### config.mk
export PLATFORM = ihp-sg13g2
export DESIGN_NAME = multiplier_pipelined_hs
export DESIGN_NICKNAME = d
export VERILOG_FILES = /design/src/rtl/mult_pkg.sv /design/src/rtl/mult_pp_array.sv /design/src/rtl/multiplier_pipelined_hs.sv
export SDC_FILE = /design/constraint.sdc
export NUM_CORES = 2
export LEC_CHECK = 0
export ABC_CLOCK_PERIOD_IN_PS = 5600
export BUFFER_PORTS_ARGS = -buffer_cell sg13g2_buf_2
export CAP_MARGIN = 20
export CORE_MARGIN = 30
export CORE_UTILIZATION = 44
export DETAILED_ROUTE_END_ITERATION = 12
export GPL_ROUTABILITY_DRIVEN = 0
export PLACE_DENSITY = 0.56
export SYNTH_ARGS = -nofsm -noshare
export SYNTH_HDL_FRONTEND = slang
export SYNTH_SLANG_ARGS = --single-unit
### constraint.sdc
create_clock -name clk -period 5.6 [get_ports clk]
set_clock_uncertainty 0.2 [all_clocks]
set_input_delay 0.56 -clock clk [delete_from_list [all_inputs] [get_ports clk]]
set_output_delay 0.56 -clock clk [all_outputs]
set_load 0.03 [all_outputs]
### src/rtl/mult_pkg.sv
// Shared types and helpers for the pipelined multiplier.
//  - mult_op_t : one multiply request (operands, signed mode, tag) at the default widths.
//  - half_of() : half of an operand width, used to split operands into halves.
//  - abs_w()   : two's-complement magnitude of a sign-extended value.
// The operand width is a module parameter, so abs_w() works on a fixed wide
// vector: callers sign-extend to MAX_W bits and keep the low WIDTH bits of the
// result. The magnitude of the most-negative WIDTH-bit value is 2^(WIDTH-1),
// which still fits in WIDTH unsigned bits.
package mult_pkg;

  localparam int DEF_WIDTH = 32;
  localparam int DEF_TAG_W = 4;
  localparam int MAX_W     = 128;

  typedef struct packed {
    logic [DEF_WIDTH-1:0] a;
    logic [DEF_WIDTH-1:0] b;
    logic                 is_signed;
    logic [DEF_TAG_W-1:0] tag;
  } mult_op_t;

  function automatic int half_of(input int w);
    return w / 2;
  endfunction

  function automatic logic [MAX_W-1:0] abs_w(input logic [MAX_W-1:0] v);
    return v[MAX_W-1] ? (~v + 1'b1) : v;
  endfunction

endpackage

### src/rtl/mult_pp_array.sv
// Partial-product stage of the pipelined multiplier.
// Splits two WIDTH-bit unsigned magnitudes into WIDTH/2-bit halves and
// registers the four half-by-half products (each fits in WIDTH bits).
// Ports:
//  clk, rst_n   clock, asynchronous active-low reset (products clear to 0)
//  en           advance enable; when 0 all four registers hold
//  a, b         unsigned magnitudes from the accept stage
//  ll, lh       aL*bL, aL*bH
//  hl, hh       aH*bL, aH*bH
module mult_pp_array
  import mult_pkg::*;
#(
  parameter int WIDTH = 32
) (
  input  logic             clk,
  input  logic             rst_n,
  input  logic             en,
  input  logic [WIDTH-1:0] a,
  input  logic [WIDTH-1:0] b,
  output logic [WIDTH-1:0] ll,
  output logic [WIDTH-1:0] lh,
  output logic [WIDTH-1:0] hl,
  output logic [WIDTH-1:0] hh
);

  localparam int HALF = half_of(WIDTH);

  // Halves zero-extended to WIDTH so each product is computed at full width.
  logic [WIDTH-1:0] a_lo, a_hi, b_lo, b_hi;

  assign a_lo = {{HALF{1'b0}}, a[HALF-1:0]};
  assign a_hi = {{HALF{1'b0}}, a[WIDTH-1:HALF]};
  assign b_lo = {{HALF{1'b0}}, b[HALF-1:0]};
  assign b_hi = {{HALF{1'b0}}, b[WIDTH-1:HALF]};

  always_ff @(posedge clk or negedge rst_n) begin
    if (!rst_n) begin
      ll <= '0;
      lh <= '0;
      hl <= '0;
      hh <= '0;
    end else if (en) begin
      ll <= a_lo * b_lo;
      lh <= a_lo * b_hi;
      hl <= a_hi * b_lo;
      hh <= a_hi * b_hi;
    end
  end

endmodule

### src/rtl/multiplier_pipelined_hs.sv
// Three-stage pipelined WIDTH x WIDTH integer multiplier with valid/ready flow
// control, per-operation signed/unsigned mode and an opaque tag carried with
// each operation.
//  S1 (accept): sign of the result and operand magnitudes.
//  S2 (mult_pp_array): four half-width partial products.
//  S3 (output): partial products summed at 2*WIDTH bits, sign applied.
// Ports:
//  clk, rst_n            clock, asynchronous active-low reset
//  in_valid / in_ready   operand handshake from the issue stage
//  in_a, in_b            multiplicand / multiplier
//  in_signed             1: two's-complement operation, 0: unsigned
//  in_tag                tag returned with the product
//  out_valid / out_ready product handshake to writeback
//  out_r                 2*WIDTH-bit product
//  out_tag               tag of the product on out_r
// WIDTH must be even and at least 4.
//
// Handshake: a transfer happens on a side in any cycle where its valid and
// ready are both 1. The producer holds in_* stable while in_ready=0; this block
// holds out_r/out_tag stable while out_valid=1 and out_ready=0. The whole pipe
// moves together on adv = !out_valid || out_ready, and in_ready is adv itself,
// so accept and drain in the same cycle sustain one operation per clock.
module multiplier_pipelined_hs
  import mult_pkg::*;
#(
  parameter int WIDTH = 32,
  parameter int TAG_W = 4
) (
  input  logic               clk,
  input  logic               rst_n,
  input  logic               in_valid,
  output logic               in_ready,
  input  logic [WIDTH-1:0]   in_a,
  input  logic [WIDTH-1:0]   in_b,
  input  logic               in_signed,
  input  logic [TAG_W-1:0]   in_tag,
  output logic               out_valid,
  input  logic               out_ready,
  output logic [2*WIDTH-1:0] out_r,
  output logic [TAG_W-1:0]   out_tag
);

  localparam int HALF = half_of(WIDTH);

  logic adv;

  assign adv      = !out_valid || out_ready;
  assign in_ready = adv;

  // ---------------- S1: sign and magnitudes ----------------
  logic [MAX_W-1:0] ext_a, ext_b;
  logic [WIDTH-1:0] a_mag, b_mag;
  logic             neg_in;

  assign ext_a  = MAX_W'(signed'(in_a));
  assign ext_b  = MAX_W'(signed'(in_b));
  assign a_mag  = in_signed ? WIDTH'(abs_w(ext_a)) : in_a;
  assign b_mag  = in_signed ? WIDTH'(abs_w(ext_b)) : in_b;
  assign neg_in = in_signed & (in_a[WIDTH-1] ^ in_b[WIDTH-1]);

  logic             s1_valid, s1_neg;
  logic [WIDTH-1:0] s1_a, s1_b;
  logic [TAG_W-1:0] s1_tag;

  // Bubbles are loaded too: the valid bit alone marks the stage as empty.
  always_ff @(posedge clk or negedge rst_n) begin
    if (!rst_n) begin
      s1_valid <= 1'b0;
      s1_neg   <= 1'b0;
      s1_a     <= '0;
      s1_b     <= '0;
      s1_tag   <= '0;
    end else if (adv) begin
      s1_valid <= in_valid;
      s1_neg   <= neg_in;
      s1_a     <= a_mag;
      s1_b     <= b_mag;
      s1_tag   <= in_tag;
    end
  end

  // ---------------- S2: partial products ----------------
  logic [WIDTH-1:0] pp_ll, pp_lh, pp_hl, pp_hh;
  logic             s2_valid, s2_neg;
  logic [TAG_W-1:0] s2_tag;

  mult_pp_array #(
    .WIDTH (WIDTH)
  ) u_pp (
    .clk   (clk),
    .rst_n (rst_n),
    .en    (adv),
    .a     (s1_a),
    .b     (s1_b),
    .ll    (pp_ll),
    .lh    (pp_lh),
    .hl    (pp_hl),
    .hh    (pp_hh)
  );

  always_ff @(posedge clk or negedge rst_n) begin
    if (!rst_n) begin
      s2_valid <= 1'b0;
      s2_neg   <= 1'b0;
      s2_tag   <= '0;
    end else if (adv) begin
      s2_valid <= s1_valid;
      s2_neg   <= s1_neg;
      s2_tag   <= s1_tag;
    end
  end

  // ---------------- S3: sum and sign ----------------
  // The unsigned magnitude product is below 2^(2*WIDTH), and its negation
  // is at least -2^(2*WIDTH-2), so neither mode can overflow.
  logic [2*WIDTH-1:0] mag_prod, prod;

  always_comb begin
    mag_prod = {pp_hh, {WIDTH{1'b0}}}
             + {{HALF{1'b0}}, pp_lh, {HALF{1'b0}}}
             + {{HALF{1'b0}}, pp_hl, {HALF{1'b0}}}
             + {{WIDTH{1'b0}}, pp_ll};
    prod     = s2_neg ? (~mag_prod + 1'b1) : mag_prod;
  end

  // Data registers only load real results, so a bubble leaves the last
  // product visible (out_valid=0) instead of partial-sum noise.
  always_ff @(posedge clk or negedge rst_n) begin
    if (!rst_n) begin
      out_valid <= 1'b0;
      out_r     <= '0;
      out_tag   <= '0;
    end else if (adv) begin
      out_valid <= s2_valid;
      if (s2_valid) begin
        out_r   <= prod;
        out_tag <= s2_tag;
      end
    end
  end

endmodule
==> metrics.txt <==
status=complete, no violations; PortBufs=142; kind of path behind the tightest hold check=flip-flop to flip-flop; Final Util=44.1%; initial antenna violation count=2; maximum root-to-sink buffer count=3; number of pins exceeding their max-slew limit in the final report=0; startpoint class of the critical path=flip-flop; Chip Height=559 um; violation count after the first detailed-route iteration=3,094; largest net degree at the start of global routing=9; remaining global-route overflow=0; vias after detailed routing=60,500; peak per-stage delay on the critical path=0.46 ns; arrival time reported for the critical path endpoint=5.26 ns; CTS root buf=buf_16; buffering stage count on the worst path with inverters included=7; Die Span X=559 um; post-route minimum period=5.27 ns; detailed-route DRC error count=0; number of non-filler instances in the completed layout=9,786; Worst-Margin Slew=0.608 ns; instance count of the mapped netlist=9,915; number of levels in the clock H-tree=3; post-synthesis mux area share=1.04%; Core Area=247,000 um2; Worst Path Class, Setup=flip-flop to flip-flop; compound-gate portion of the synthesized area=18.3%; Pre-antenna DRT Iters=5; Synth cell types=37; clock slew at the register clock pins of the worst setup and hold paths=0.03 ns; number of nets in the final layout=9,851; CTS tree=built; synthesis-to-finish area growth=-0.546%; unrepaired setup endpoints after global routing=true; number of global-route vias before repair=58,200; detailed placer's ending HPWL=226,000 um; worst max-slew margin expressed relative to the limit=75.8%; total instance count after detailed placement=9,708; xor/xnor cell area share of the yosys netlist=26.7%; average detailed-routed wire length per instance=26.9 um; type of destination of the critical path=flip-flop; setup violation total in the final timing report=0; crit-path max FO=8; minimum setup slack in the final design=0.326 ns; final clock period utilization by the worst path=94.2%; worst-skew pair later-pin latency=0.31 ns; antenna-violating nets left=0; number of max-cap violations=0; post-synthesis instance area=110,000 um2; Yosys warnings=1; GRT Overall Usage=10.5%; total of flip-flops plus latches after synthesis=273; Setup TNS=0 ns; Top delay family on crit path=compound AO/OA/AOI/OAI gates; share of the yosys chip area belonging to registers=12.2%; syn_area_per_cell=11.1 um2; wire length of the first global-routing pass=393,000 um; Final Hold Violating Endpoints=0; cell type with the highest occurrence count on the critical path=a221oi_1; drt total wl=263,000 um; Tap Count=0; fraction of the mapped netlist area in simple logic gates=31.0%; number of clock sinks seen by CTS=273; highest attainable clock frequency=190 MHz; WP data required=5.58 ns; DIE AREA=313,000 um2; Initial Utilization=44.4%; fraction of layout instances using a drive strength above 1=3.75%; number of max-fanout violations in the final report=0; net count after synthesis=9,988; Vias/cell=6.18; Slowest cell on crit path=a221oi_1; pre-CTS worst setup slack=0.202 ns; number of standard-cell rows in the floorplan=131; largest family of logic cells by synthesized area=simple AND/OR/NAND/NOR gates; Inserted Clock Buffers=44; number of top-level design ports=143
-- layout make-up --
cell class,instances,area [um2]
clock buffers,49,2220
diodes,2,10.9
clock inverters,3,23.6
multi-input cells,8285,84500
inverters,247,1350
repair buffers,927,7530
flip-flops and latches,273,13400
fillers,16100,138000
-- through the flow --
| step | hold WS [ns] | instance area [um2] |
|---|---|---|
| after floorplan | 0.0730 | 110000 |
| after global placement | 0.0716 | 107000 |
| after detailed placement | 0.0753 | 107000 |
| after CTS | 0.0825 | 109000 |
| after global routing | 0.0889 | 109000 |
| final | 0.0760 | 109000 |
-- cell usage after synthesis (all sizes together) --
| master | instances | area [um2] |
|---|---|---|
| o21ai | 1046 | 9490 |
| nor4 | 31 | 370 |
| or4 | 13 | 189 |
| nor2 | 745 | 5420 |
| a22oi | 166 | 1800 |
| nor3 | 101 | 916 |
| a21o | 199 | 2530 |
| mux2 | 63 | 1140 |
| and4 | 22 | 319 |
| a221oi | 73 | 1060 |
| dfrbpq | 273 | 13400 |
| or3 | 41 | 521 |
| nand4 | 104 | 1130 |
| xor2 | 485 | 7040 |
| nor2b | 160 | 1460 |
| a21oi | 567 | 5190 |
| and2 | 342 | 3100 |
| buf | 1110 | 10400 |
| nand3b | 40 | 508 |
| xnor2 | 1533 | 22300 |
| nand3 | 181 | 1640 |
| nand2 | 1818 | 13200 |
| and3 | 33 | 419 |
| inv | 247 | 1340 |
| or2 | 298 | 2700 |
| nand2b | 224 | 2030 |
-- state kept, by name (all words and copies together), names as in the netlist --
name       cells
s1_neg         1
u_pp.lh       32
u_pp.ll       32
u_pp.hh       32
s1_b          32
s1_valid       1
s1_a          32
u_pp.hl       32
s2_neg         1
out_r         64
out_tag        4
s2_tag         4
s2_valid       1
s1_tag         4
out_valid      1
-- cell families (layout without fill, tap and decap cells) --
group	Yosys count	count (layout)
multiplexers	63	63
flip-flops	273	273
AO/OA/AOI/OAI	2051	2051
AND/OR/NAND/NOR	4153	4153
XOR/XNOR	2018	2018
buffers and inverters	1357	1226
other	0	2
-- final timing paths --
kind                            cells past startpoint     endpoint      start  slack [ns]
worst max-delay path                               36  u_pp.ll[31]    s1_b[5]        0.33
worst min-delay path                                2    out_r[40]  out_r[40]        0.08
min in group asynchronous                           1    out_r[37]      rst_n        0.36
worst min register to register                      2    out_r[40]  out_r[40]        0.08
max in group asynchronous                           6     s1_a[25]      rst_n        3.50
worst max register to register                     36  u_pp.ll[31]    s1_b[5]        0.33
-- timing repair --
item                                    in CTS  in global routing
setup buffers                                0                 24
endpoints found under the setup margin       0                 20
hold buffers                                 0                  0
gates resized for setup                      0                 19
-- cell usage in the layout (no fill, tap or decap), types with 27 or more instances in the layout --
cell      instances
nand2_1        1810
xnor2_1        1533
o21ai_1        1046
nor2_1          741
buf_1           651
a21oi_1         559
xor2_1          485
and2_1          341
or2_1           298
dfrbpq_1        262
inv_1           247
buf_2           240
nand2b_1        224
a21o_1          198
nand3_1         181
a22oi_1         166
nor2b_1         158
nand4_1         104
nor3_1          101
a221oi_1         73
mux2_1           63
buf_16           49
or3_1            41
nand3b_1         40
and3_1           33
nor4_1           27
-- layer usage --
metal   up-vias  routed length, um  GRT usage (%)
Metal1    31800                  -              -
Metal2    27300             124000           23.1
Metal3     1403             128000           18.9
Metal4       27              10300          0.333
Metal5        -                523         0.0452
-- worst register-to-register path: cells and delay by family, from the launching register on --
| kind | cells | stage delay, ns |
|---|---|---|
| AND/OR/NAND/NOR | 11 | 1.27 |
| XOR/XNOR | 3 | 0.50 |
| flip-flops | 1 | 0.20 |
| AO/OA/AOI/OAI | 15 | 2.06 |
| buffers and inverters | 7 | 0.90 |
Power is left out: the tool's default activity adds up to more than one toggle a clock period on the data nets, which glitch-free logic cannot reach.
